### config.mk
export PLATFORM = ihp-sg13g2
export DESIGN_NAME = fifo_drain_ctrl
export DESIGN_NICKNAME = d
export VERILOG_FILES = /design/src/rtl/fifo_drain_ctrl.sv
export SDC_FILE = /design/constraint.sdc
export NUM_CORES = 1
export LEC_CHECK = 0
export ABC_AREA = 0
export BUFFER_PORTS_ARGS = -buffer_cell sg13g2_buf_2
export CAP_MARGIN = 15
export CORE_ASPECT_RATIO = 1.4
export CORE_UTILIZATION = 35
export CTS_CLUSTER_SIZE = 7
export DETAILED_ROUTE_END_ITERATION = 12
export SKIP_LAST_GASP = 1
export SLEW_MARGIN = 25
export SYNTH_ARGS = -nofsm -noshare
export SYNTH_HDL_FRONTEND = slang
export SYNTH_SLANG_ARGS = --single-unit
### constraint.sdc
create_clock -name Rclk -period 1.46 [get_ports Rclk]
set_clock_uncertainty 0.05 [all_clocks]
set_input_delay 0.146 -clock Rclk [delete_from_list [all_inputs] [get_ports Rclk]]
set_output_delay 0.146 -clock Rclk [all_outputs]
set_load 0.01 [all_outputs]
### src/rtl/fifo_drain_ctrl.sv
// Read-side FIFO consumer: pops one 32-bit word, waits out the read latency, streams it as bytes.
// Optional 5-byte framing with a leading SYNC_BYTE when FIFO_DRAIN_FRAME_HDR_EN is defined.
module fifo_drain_ctrl #(
  parameter int unsigned RD_LATENCY = 2,
  parameter bit          MSB_FIRST  = 1'b1,
  parameter logic [7:0]  SYNC_BYTE  = 8'hA5
) (
  input  logic        Rclk,
  input  logic        rst,
  input  logic        enable,
  input  logic        fifo_empty,
  input  logic [31:0] fifo_data,
  input  logic        fifo_rd_err,
  output logic        ReadEN,
  output logic [7:0]  tx_data,
  output logic        tx_valid,
  input  logic        tx_ready,
  output logic        busy,
  output logic [15:0] words_sent,
  output logic [7:0]  rd_err_cnt
);

`ifdef FIFO_DRAIN_FRAME_HDR_EN
  localparam int unsigned NHDR = 1;
`else
  localparam int unsigned NHDR = 0;
`endif
  localparam logic [2:0] LAST = 3'(3 + NHDR);

  localparam logic [1:0] IDLE  = 2'd0;
  localparam logic [1:0] ISSUE = 2'd1;
  localparam logic [1:0] WAIT  = 2'd2;
  localparam logic [1:0] SEND  = 2'd3;

  logic [1:0]  state;
  logic [1:0]  cnt;
  logic [2:0]  idx;
  logic [31:0] shreg;

  // Byte i of the outgoing frame; header (if any) occupies slot 0.
  function automatic logic [7:0] pick(
    input logic [31:0] w,
    input logic [2:0]  i
  );
    logic [31:0] v;
    logic [1:0]  k;
    v = MSB_FIRST ? w : {w[7:0], w[15:8], w[23:16], w[31:24]};
    k = 2'(i - 3'(NHDR));
    if (NHDR != 0 && i == 3'd0) return SYNC_BYTE;
    case (k)
      2'd0:    return v[31:24];
      2'd1:    return v[23:16];
      2'd2:    return v[15:8];
      default: return v[7:0];
    endcase
  endfunction

  always_ff @(posedge Rclk) begin
    if (rst) begin
      state      <= IDLE;
      cnt        <= '0;
      idx        <= '0;
      shreg      <= '0;
      ReadEN     <= 1'b0;
      tx_data    <= '0;
      tx_valid   <= 1'b0;
      busy       <= 1'b0;
      words_sent <= '0;
      rd_err_cnt <= '0;
    end else begin
      ReadEN <= 1'b0;
      unique case (state)
        IDLE: begin
          if (enable && !fifo_empty) begin
            state  <= ISSUE;
            ReadEN <= 1'b1;
            busy   <= 1'b1;
          end
        end
        ISSUE: begin
          state <= WAIT;
          cnt   <= 2'(RD_LATENCY);
        end
        WAIT: begin
          cnt <= cnt - 2'd1;
          if (fifo_rd_err) begin
            state <= IDLE;
            busy  <= 1'b0;
            if (rd_err_cnt != 8'hFF)
              rd_err_cnt <= rd_err_cnt + 8'd1;
          end else if (cnt == 2'd1) begin
            shreg    <= fifo_data;
            idx      <= '0;
            tx_data  <= pick(fifo_data, 3'd0);
            tx_valid <= 1'b1;
            state    <= SEND;
          end
        end
        SEND: begin
          if (tx_ready) begin
            if (idx == LAST) begin
              tx_valid   <= 1'b0;
              words_sent <= words_sent + 16'd1;
              busy       <= 1'b0;
              state      <= IDLE;
            end else begin
              idx     <= idx + 3'd1;
              tx_data <= pick(shreg, idx + 3'd1);
            end
          end
        end
        default: state <= IDLE;
      endcase
    end
  end

endmodule
Word level (Yosys, flattened, before mapping)
Index checks and enable logic that the tools add are counted.
{"block": "classes", "eq_ne": 16, "n_mul": 0, "n_lt_le_gt_ge": 0, "div_mod_pow": 0, "n_mux": 27, "n_reduce_logical": 15, "n_shift": 0, "bitwise": 2, "add_sub_neg": 4}
{"op": "two-way mux 8 bit", "n": 4}
{"op": "one-hot mux 8 bit (3 select lines)", "n": 1}
{"op": "adder 16 x 1 -> 16 bit (second input constant)", "n": 1}
{"op": "one-hot mux 8 bit (2 select lines)", "n": 1}
{"op": "AND reduction 5 bit", "n": 3}
{"op": "inequality test 2 bit (second input constant)", "n": 7}
{"op": "two-way mux 3 bit", "n": 4}
{"op": "two-way mux 2 bit", "n": 5}
{"op": "AND reduction 3 bit", "n": 3}
{"op": "adder 8 x 1 -> 8 bit (second input constant)", "n": 1}
{"op": "inequality test 8 bit (second input constant)", "n": 1}
{"op": "one-hot mux 2 bit (4 select lines)", "n": 1}
{"op": "two-way mux 1 bit", "n": 7}
{"op": "== test 2 x 1 -> 1 bit (second input constant)", "n": 3}
{"op": "== test 2 bit (second input constant)", "n": 3}
{"op": "one-hot mux 3 bit (2 select lines)", "n": 1}
{"op": "logical NOT 2 bit", "n": 2}
{"op": "one-hot mux 2 bit (2 select lines)", "n": 1}
{"op": "AND reduction 4 bit", "n": 1}
{"op": "nonzero test 2 bit", "n": 2}
{"op": "adder 3 x 1 -> 3 bit (second input constant)", "n": 1}
{"op": "== test 3 x 2 -> 1 bit (second input constant)", "n": 1}
{"op": "inequality test 3 bit (second input constant)", "n": 1}
{"op": "one-hot mux 1 bit (3 select lines)", "n": 1}
{"op": "7 further kinds", "n": 8}
{"block": "totals", "romBits": 0, "inputBits": 38, "regBits": 74, "elab_cells": 74, "memories": 0, "ramBits": 0, "out_inout_bits": 35, "latchBits": 0}

Depth between registers and ports, before layout
Gate-level depths: netlist of run 1.
{"block": "depth", "ltp_word": 6, "mapped_depth": 7, "ltp_nobuf": 4}

Least setup slack after synthesis of run 1
No wires, ideal clock.
{"block": "synth_timing", "kind": "register -> register", "from": "reg idx[0]", "to": "reg words_sent[15]", "path_stages_with_launch": 7, "slack_ns": 0.265, "period_less_slack_ns": 1.195, "arrival_ns": 1.027, "path_cell_list": "dfrbpq_1 > buf_8 > nand3b_1 > buf_2 > nor4_2 > nand4_1 > mux2_1"}
{"block": "synth_between", "elab_chain_len": 2}
{"element": "from (decl)", "line_no": "37", "text": "logic [2:0] idx;"}
{"element": "from (signal assigned)", "line_no": "107", "text": "idx <= idx + 3'd1;"}
{"element": "== test 3 x 2 -> 1 bit", "line_no": "101", "text": "if (idx == LAST) begin"}
{"element": "AND reduction 3 bit (no source line)"}
{"element": "to (signal assigned)", "line_no": "103", "text": "words_sent <= words_sent + 16'd1;"}
{"element": "to (decl)", "line_no": "19", "text": "output logic [15:0] words_sent,"}
Every way passes these cells.
A chain may end at the register's enable or synchronous reset.

Worst setup path after layout of run 1
{"block": "layout_timing", "from": "reg state[1]", "to": "reg shreg[26]"}
{"block": "layout_between", "elab_chain_len": 2}
{"element": "from (decl)", "line_no": "35", "text": "logic [1:0] state;"}
{"element": "from (signal assigned)", "line_no": "60", "text": "state <= IDLE;"}
{"element": "from (signal assigned)", "line_no": "75", "text": "state <= ISSUE;"}
{"element": "from (signal assigned)", "line_no": "81", "text": "state <= WAIT;"}
{"element": "== test 2 bit", "line_no": "72", "text": "unique case (state)"}
{"element": "AND reduction 3 bit (no source line)"}
{"element": "to (signal assigned)", "line_no": "92", "text": "shreg <= fifo_data;"}
{"element": "to (decl)", "line_no": "38", "text": "logic [31:0] shreg;"}
Every way passes these cells.

==> results.ini, run 1 <==
[detailed_routing]
wire_per_inst_um = 21.9
wl_metal3_mm = 5.51
dr.pass1.iters = 4
drt-initial-drc-count = 167
wl_metal4_um = 299
routed.top_layer = Metal4
via_count = 3419
viasPerCell = 5.40
drcViolationCount = 0
routed_wl_mm = 13.9
ant_nets = 0
wl_metal2_mm = 8.08

[placed_design]
dp_hpwl_mm = 10.8
place_congestion = 0.504
numPortBuffers = 72
dp.cells = 577

[status]
violations = fanout limit
run_status = complete, but fails checks

[global_routing]
gr-total-overflow = 0
grt_max_degree = 17
grt_pass1_wl_mm = 22.1
grt_usage_pct = 6.31
grt_pass1_vias = 3520
antenna_found_initial = 0

[finish]
final_cells = 633
area_growth_pct = 36.9
drive_gt1_share_pct = 15.5
layout.area.seq_mm2 = 0.00363
fill_cells = 1147
multi_input_area_mm2 = 0.00292
insertedDiodeCount = 0
nNetsFinal = 667

[sta]
slew_headroom_pct = 84.3
rsz0062_at_grt = true
max_freq_ghz = 0.738
period_share_pct = 92.9
final-hold-violation-count = 0
tightest_slew_ps = 392
drv_fanout = 1
post-route-min-period_ps = 1360
setup_viol = 0
slew_viol_final = 0

[logic_synthesis]
ys_types = 29
yosysTopAreaCell = dfrbpq_1
syn-mean-instance-area_um2 = 16.5
synth_cells = 419
ys_seq_area_share_pct = 52.3
syn_area_mm2 = 0.00693
ys_ff_latch = 74
ys_warn_count = 1
synthTopCellsByArea = dfrbpq_1 (52%), nand2_1 (7.6%), a21oi_1 (6.7%), mux2_1 (5.8%), a22oi_1 (2.8%)
synth_top_cell_area_share_pct = 52.3

[setup_path]
path_buf_inv = 4
path_cells = buf_1 -> inv_1 -> nor4_1 -> buf_2 -> buf_2 -> nand2_1 -> a21oi_1
critPathKind = flop to flop
critical-path-top-delay-family = buffers and inverters
worst_ep_arrival_time_ps = 1470
worstSetupEndpointType = flop
worstPathRequired_ps = 1570
cpMostUsedCell = buf_2
crit_slowest_cell = dfrbpq_1
startpoint_type = flop
crit_fanout = 8
cpPeakStageDelay_ps = 220

[clock_tree]
cts_tree = built
cts_setup_buffers = 0
root_buffer = buf_8
tritoncts.num_buffers = 17
clock_sinks = 74
clock_latency_ps = 300
clk_pin_slew_ps = 30
clock_path_buffers = 2
htreeDepth = 4

[floorplanning]
tap_cells = 0
ios = 73
initial_core_util_pct = 36.0
rows = 43
die_x_um = 154
coreArea_mm2 = 0.0193
die-area_mm2 = 0.0310
fp.dieH_um = 201

[pwr]
power_mw = 5.31
peakVddDrop_uv = 9970
combPwrFrac_pct = 3.6
internal_power_mw = 4.51
seqPwrFrac_pct = 52.2
powerDensity_mw_per_mm2 = 559
p_sw_share_pct = 14.9
p_clk_share_pct = 44.1
p_switching_mw = 0.792
p_leak_nw = 661

[run]
drv_cap = 0

[worst_hold_path]
min_path_type = primary input to flop

-- logic make-up after synthesis --
family	share of synthesized area, %
DFF	52.3
muxes	5.76
AOI/OAI and AO/OA	12.8
buffers and inverters	5.45
xor gates and xnor gates	1.05
and+or+nand+nor	22.5
other	0.105
-- cell usage after synthesis --
library cell,number
a21o_1,1
a21oi_1,51
a221oi_1,10
a22oi_1,18
and2_1,6
and3_1,3
and4_1,5
buf_1,24
buf_2,2
buf_8,3
dfrbpq_1,74
inv_1,21
mux2_1,22
nand2_1,73
nand2b_1,3
nand3_1,15
nand3b_1,7
nand4_1,9
nor2_1,21
nor2b_1,12
nor3_1,16
nor4_1,2
nor4_2,1
o21ai_1,8
or2_1,4
or3_1,1
or4_1,1
tiehi,1
xnor2_1,5
-- routing by layer --
layer / GRT usage, % / vias up
Metal2: 17.4 / 1499
Metal5: 0 / -
Metal3: 8.83 / 48
Metal4: 0.135 / 0
Metal1: - / 1872
-- repair_timing --
| item | CTS | global route |
|---|---|---|
| resized for setup | 0 | 3 |
| endpoints found under the hold margin | 35 | 0 |
| endpoints found under the setup margin | 0 | 24 |
| hold buffers | 33 | 0 |
-- power groups by stage --
stage	Sequential (mW)	Clock, mW	Combinational, mW
after floorplan	2.79	0	0.0758
after global placement	2.79	0	0.134
after detailed placement	2.80	0	0.135
after CTS	2.77	2.38	0.190
after global routing	2.77	2.47	0.214
final	2.77	2.34	0.193
-- sequential cells by signal, summed over array words and instances (netlist names) --
| name | flops |
|---|---|
| shreg | 32 |
| words_sent | 16 |
| rd_err_cnt | 8 |
| tx_data | 8 |
| idx | 3 |
| cnt | 2 |
| state | 2 |
| ReadEN | 1 |
| busy | 1 |
| tx_valid | 1 |
-- stage by stage --
step                      setup slack (ps)  TNS [ps]  instance area, um2  hold WS [ps]  util [%]
final                                  104         0                9490          23.2      49.2
after global routing                 -19.6     -21.1                9490          28.6      49.2
after CTS                             59.0         0                9480         0.439      49.2
after detailed placement              95.4         0                8160           240      42.4
after global placement                 145         0                8160           233      42.4
after floorplan                        265         0                7460           202         -
-- path summary, 6_finish.rpt --
check	start	end	cells past startpoint	slack, ps
max	state[1]$_SDFFE_PP0P_	shreg[26]$_SDFFE_PP0P_	7	100
min	enable	ReadEN$_SDFF_PP0_	3	20
max reg2reg	state[1]$_SDFFE_PP0P_	shreg[26]$_SDFFE_PP0P_	7	100
min reg2reg	idx[2]$_SDFFE_PP0P_	idx[2]$_SDFFE_PP0P_	2	240
-- cell usage in the layout, fill, tap and decap left out --
| master | n |
|---|---|
| buf_2 | 80 |
| dfrbpq_1 | 74 |
| tiehi | 74 |
| nand2_1 | 73 |
| a21oi_1 | 51 |
| buf_1 | 34 |
| dlygate4sd3_1 | 33 |
| inv_1 | 27 |
| mux2_1 | 22 |
| nor2_1 | 21 |
| a22oi_1 | 18 |
| nor3_1 | 16 |
| buf_16 | 16 |
| nand3_1 | 15 |
| nor2b_1 | 12 |
| a221oi_1 | 10 |
| nand4_1 | 9 |
| o21ai_1 | 8 |
| nand3b_1 | 7 |
| and2_1 | 6 |
| xnor2_1 | 5 |
| and4_1 | 5 |
| or2_1 | 4 |
| nand2b_1 | 3 |
| and3_1 | 3 |
| nor4_1 | 2 |
| or3_1 | 1 |
| or4_1 | 1 |
| nor4_2 | 1 |
| a21o_1 | 1 |
| buf_8 | 1 |
-- layout make-up --
type	count	share of cell area, %
clock buffer	17	7.90
clock inverter	6	0.344
timing repair buffer	147	15.9
multi-input combinational	294	30.8
inverter	21	1.20
tie	74	5.66
sequential	74	38.2
-- worst reg2reg max path, stage delays in order (launching register included) --
cell	delay (ps)
dfrbpq_1	220
buf_1	150
inv_1	120
nor4_1	190
buf_2	170
buf_2	150
nand2_1	90
a21oi_1	90
No activity file was read; power rests on OpenSTA's default activity.
==> inputs of run 2 (changes only) <==
Settings changed: CELL_PAD_IN_SITES_DETAIL_PLACEMENT set to 1, CELL_PAD_IN_SITES_GLOBAL_PLACEMENT set to 2, PLACE_DENSITY_LB_ADDON set to 0.1.
==> results.ini, run 2 (same netlist as run 1, synthesis figures left out) <==
[setup_path]
rr_startpoint = state[1]$_SDFFE_PP0P_
critPathCapture = shreg[18]$_SDFFE_PP0P_
worstSetupEndpointType = flop
startpoint_type = flop
crit_fanout = 8
ff2ff_setup_slack_ps = 170
critPathKind = flop to flop
worst_ep_arrival_time_ps = 1410
worstPathRequired_ps = 1580
cp-startpoint = state[1]$_SDFFE_PP0P_
reg2reg_depth = 6
rr_endpoint = shreg[18]$_SDFFE_PP0P_

[sta]
tightest_slew_ps = 263
max_freq_ghz = 0.777
drv_fanout = 1
setup_ws_ps = 172
slew_headroom_pct = 89.5
rsz0062_at_grt = false
slew_viol_final = 0
post-route-min-period_ps = 1290
final-hold-violation-count = 0
tns_ps = 0
setup_viol = 0
period_share_pct = 88.2

[floorplanning]
initial_core_util_pct = 36.0
coreArea_mm2 = 0.0193
die-area_mm2 = 0.0310
rows = 43
ios = 73
fp.dieH_um = 201
die_x_um = 154
tap_cells = 0

[run]
drv_cap = 0

[clock_tree]
tritoncts.num_buffers = 17
clock_latency_ps = 300
clk_pin_slew_ps = 30
cts_tree = built
root_buffer = buf_8
post_cts_resized = 0
htreeDepth = 4
clock_sinks = 74
clock_path_buffers = 2

[finish]
largest_register_ffs = 32
layout_commonest_cell = buf_2
top_register = shreg
most-common-layout-cells = buf_2 (77), dfrbpq_1 (74), tiehi (74)
fin_util_pct = 49.3
final_cells = 632
layout.area.seq_mm2 = 0.00363
nNetsFinal = 666
drive_gt1_share_pct = 15.3
area_growth_pct = 37.0
insertedDiodeCount = 0
reg.largest.list = shreg: 32 flops, words_sent: 16 flops
multi_input_area_mm2 = 0.00292
fill_cells = 1335

[detailed_routing]
routed_wl_mm = 15.2
drcViolationCount = 0
via_count = 3421
dr.pass1.iters = 4
ant_nets = 0
wire_per_inst_um = 24.0
viasPerCell = 5.41
drt-initial-drc-count = 155

[placed_design]
numPortBuffers = 72
dp.cells = 576
place_congestion = 0.498
dp_hpwl_mm = 11.9
pre_cts_ws_ps = 136

[status]
violations = fanout limit
run_status = complete, but fails checks

[global_routing]
grt_usage_pct = 7.08
grt_pass1_wl_mm = 24.6
grt_max_degree = 17
grt_pass1_vias = 3762
gr-total-overflow = 0
antenna_found_initial = 0

[pwr]
p_leak_nw = 607
powerDensity_mw_per_mm2 = 560
peakVddDrop_uv = 5740

[worst_hold_path]
min_path_type = primary input to flop

==> run 2: changes by cell type in the layout (fill, tap and decap cells not counted) <==
cell and change:
buf_2 -3, buf_4 +2
==> run 2: where the power goes <==
group          switching (mW)  internal [mW]
Sequential            0.00828           2.76
Combinational          0.0937          0.101
Clock                   0.695           1.65
==> run 2: cell type report <==
type | count | share of cell area [%]
flip-flops and latches | 74 | 38.2
multi-input cells | 294 | 30.8
repair buffers | 146 | 15.9
clock buffers | 17 | 7.90
tie cells | 74 | 5.66
inverters | 21 | 1.20
clock inverters | 6 | 0.344
==> run 2: stage by stage <==
| stage | total power [mW] | area (um2) | hold slack [ps] |
|---|---|---|---|
| floorplan | 2.87 | 7460 | 202 |
| global placement | 2.93 | 8170 | 234 |
| detailed placement | 2.93 | 8170 | 241 |
| CTS | 5.36 | 9490 | 9.00 |
| global route | 5.48 | 9490 | 33.8 |
| finish | 5.31 | 9490 | 23.0 |
==> run 2: worst min path at each step <==
stage / from / slack (ps) / cells past startpoint / endpoint
4_1_cts: enable / 9 / 3 / ReadEN$_SDFF_PP0_
3_5_place_dp: shreg[23]$_SDFFE_PP0P_ / 240 / 2 / shreg[23]$_SDFFE_PP0P_
2_1_floorplan: fifo_data[0] / 200 / 2 / shreg[0]$_SDFFE_PP0P_
5_1_grt: enable / 30 / 3 / ReadEN$_SDFF_PP0_
3_3_place_gp: shreg[28]$_SDFFE_PP0P_ / 230 / 2 / shreg[28]$_SDFFE_PP0P_
6_report: enable / 20 / 3 / ReadEN$_SDFF_PP0_
==> run 2: worst max-delay path, cell delays in order (launching register included) <==
cell and delay, ps:
dfrbpq_1 240, inv_1 140, nor4_1 190, buf_2 170, buf_1 200, nand2_1 100, a21oi_1 70
==> run 2: repair_timing <==
item / in CTS / in global routing
setup buffers: 0 / 0
hold buffers: 33 / 0
hold endpoints to repair: 33 / 0
==> run 2: per-layer routing <==
metal | wire length, um | part of all wire [%] | GRT usage (%) | vias to the layer above
Metal5 | 0 | 0 | 0 | -
Metal2 | 9170 | 61 | 20.1 | 1499
Metal1 | - | - | - | 1874
Metal3 | 5550 | 37 | 9.24 | 48
Metal4 | 438 | 2.9 | 0.435 | 0
==> inputs of run 3 (changes only) <==
Settings changed: PLACE_DENSITY set to 0.83, PLACE_DENSITY_LB_ADDON 0.1 to not set.
==> results.ini, run 3 (same netlist as run 1, synthesis figures left out) <==
[clock_tree]
clock_sinks = 74
root_buffer = buf_8
clk_pin_slew_ps = 30
clock_path_buffers = 2
cts_tree = built
clock_latency_ps = 300
htreeDepth = 4
tritoncts.num_buffers = 17

[detailed_routing]
dr.pass1.iters = 4
wire_per_inst_um = 24.1
routed_wl_mm = 15.3
drt-initial-drc-count = 145
ant_nets = 0
via_count = 3387
viasPerCell = 5.35
drcViolationCount = 0

[status]
run_status = complete, but fails checks
violations = fanout limit

[sta]
setup_viol = 0
slew_viol_final = 0
slew_headroom_pct = 89.8
post-route-min-period_ps = 1300
tns_ps = 0
final-hold-violation-count = 0
tightest_slew_ps = 255
period_share_pct = 89.3
max_freq_ghz = 0.767
rsz0062_at_grt = false
drv_fanout = 1

[setup_path]
worst_ep_arrival_time_ps = 1430
worstPathRequired_ps = 1590
critPathKind = flop to flop
startpoint_type = flop
worstSetupEndpointType = flop
crit_fanout = 8

[finish]
layout_commonest_cell = buf_2
nNetsFinal = 667
largest_register_ffs = 32
drive_gt1_share_pct = 15.6
insertedDiodeCount = 0
reg.largest.list = shreg: 32 flops, words_sent: 16 flops
area_growth_pct = 37.0
most-common-layout-cells = buf_2 (76), tiehi (74), dfrbpq_1 (73), nand2_1 (73), a21oi_1 (51)
top_register = shreg
final_cells = 633
fill_cells = 1341

[floorplanning]
die_x_um = 154
ios = 73
die-area_mm2 = 0.0310
coreArea_mm2 = 0.0193
fp.dieH_um = 201
tap_cells = 0
rows = 43
initial_core_util_pct = 36.0

[placed_design]
dp_hpwl_mm = 11.7
dp.cells = 577
numPortBuffers = 72
place_congestion = 0.502

[global_routing]
gr-total-overflow = 0
antenna_found_initial = 0
grt_pass1_vias = 3660
grt_usage_pct = 6.87
grt_pass1_wl_mm = 24.1
grt_max_degree = 17

[pwr]
peakVddDrop_uv = 7820
p_leak_nw = 605
powerDensity_mw_per_mm2 = 560

[run]
drv_cap = 0

[worst_hold_path]
min_path_type = primary input to flop

[run 3: critical path, stage by stage, from the launching register on]
cell	delay (ps)
dfrbpq_1	280
nand3b_1	160
buf_2	160
or3_1	200
nor3_1	150
mux2_1	190
[run 3: worst paths after layout]
| check | startpoint | endpoint | slack [ps] | depth (start not counted) |
|---|---|---|---|---|
| max | idx[1]$_SDFFE_PP0P_ | words_sent[10]$_SDFFE_PP0P_ | 160 | 5 |
| min | fifo_data[23] | shreg[23]$_SDFFE_PP0P_ | 20 | 3 |
| max reg2reg | idx[1]$_SDFFE_PP0P_ | words_sent[10]$_SDFFE_PP0P_ | 160 | 5 |
| min reg2reg | idx[2]$_SDFFE_PP0P_ | idx[2]$_SDFFE_PP0P_ | 240 | 2 |
[run 3: repair_timing]
| action | 4_1_cts | 5_1_grt |
|---|---|---|
| hold endpoints to repair | 31 | 0 |
| setup endpoints to repair | 0 | 38 |
| resized for setup | 0 | 6 |
| setup buffers | 0 | 2 |
| hold buffers | 31 | 0 |
[run 3: report_power, final]
part / internal, mW / total (mW) / switching [mW]
Sequential: 2.76 / 2.77 / 0.00774
Combinational: 0.0988 / 0.194 / 0.0946
Clock: 1.65 / 2.35 / 0.704
[run 3: layer usage]
metal	up-vias	global-route usage, %	wire [um]
Metal1	1875	-	-
Metal5	-	0	0
Metal3	30	9.61	5940
Metal4	0	0	79
Metal2	1482	19.1	9260
[run 3: metrics by stage]
stage	hold WS (ps)	total power [mW]	cell area [um2]	setup slack, ps	util [%]
after detailed placement	232	2.93	8170	37.6	42.4
after floorplan	202	2.87	7460	265	-
final	18.6	5.32	9490	157	49.3
after CTS	9.39	5.36	9460	4.73	49.1
after global placement	231	2.93	8170	88.5	42.4
after global routing	34.8	5.47	9490	41.2	49.3
[run 3: final cells by class]
cell class	count	area (um2)	area share [%]
Sequential cell	74	3630	38.2
Multi-Input combinational cell	294	2920	30.8
Timing Repair Buffer	147	1510	15.9
Clock buffer	17	749	7.89
Tie cell	74	537	5.66
Inverter	21	114	1.20
Clock inverter	6	32.7	0.344
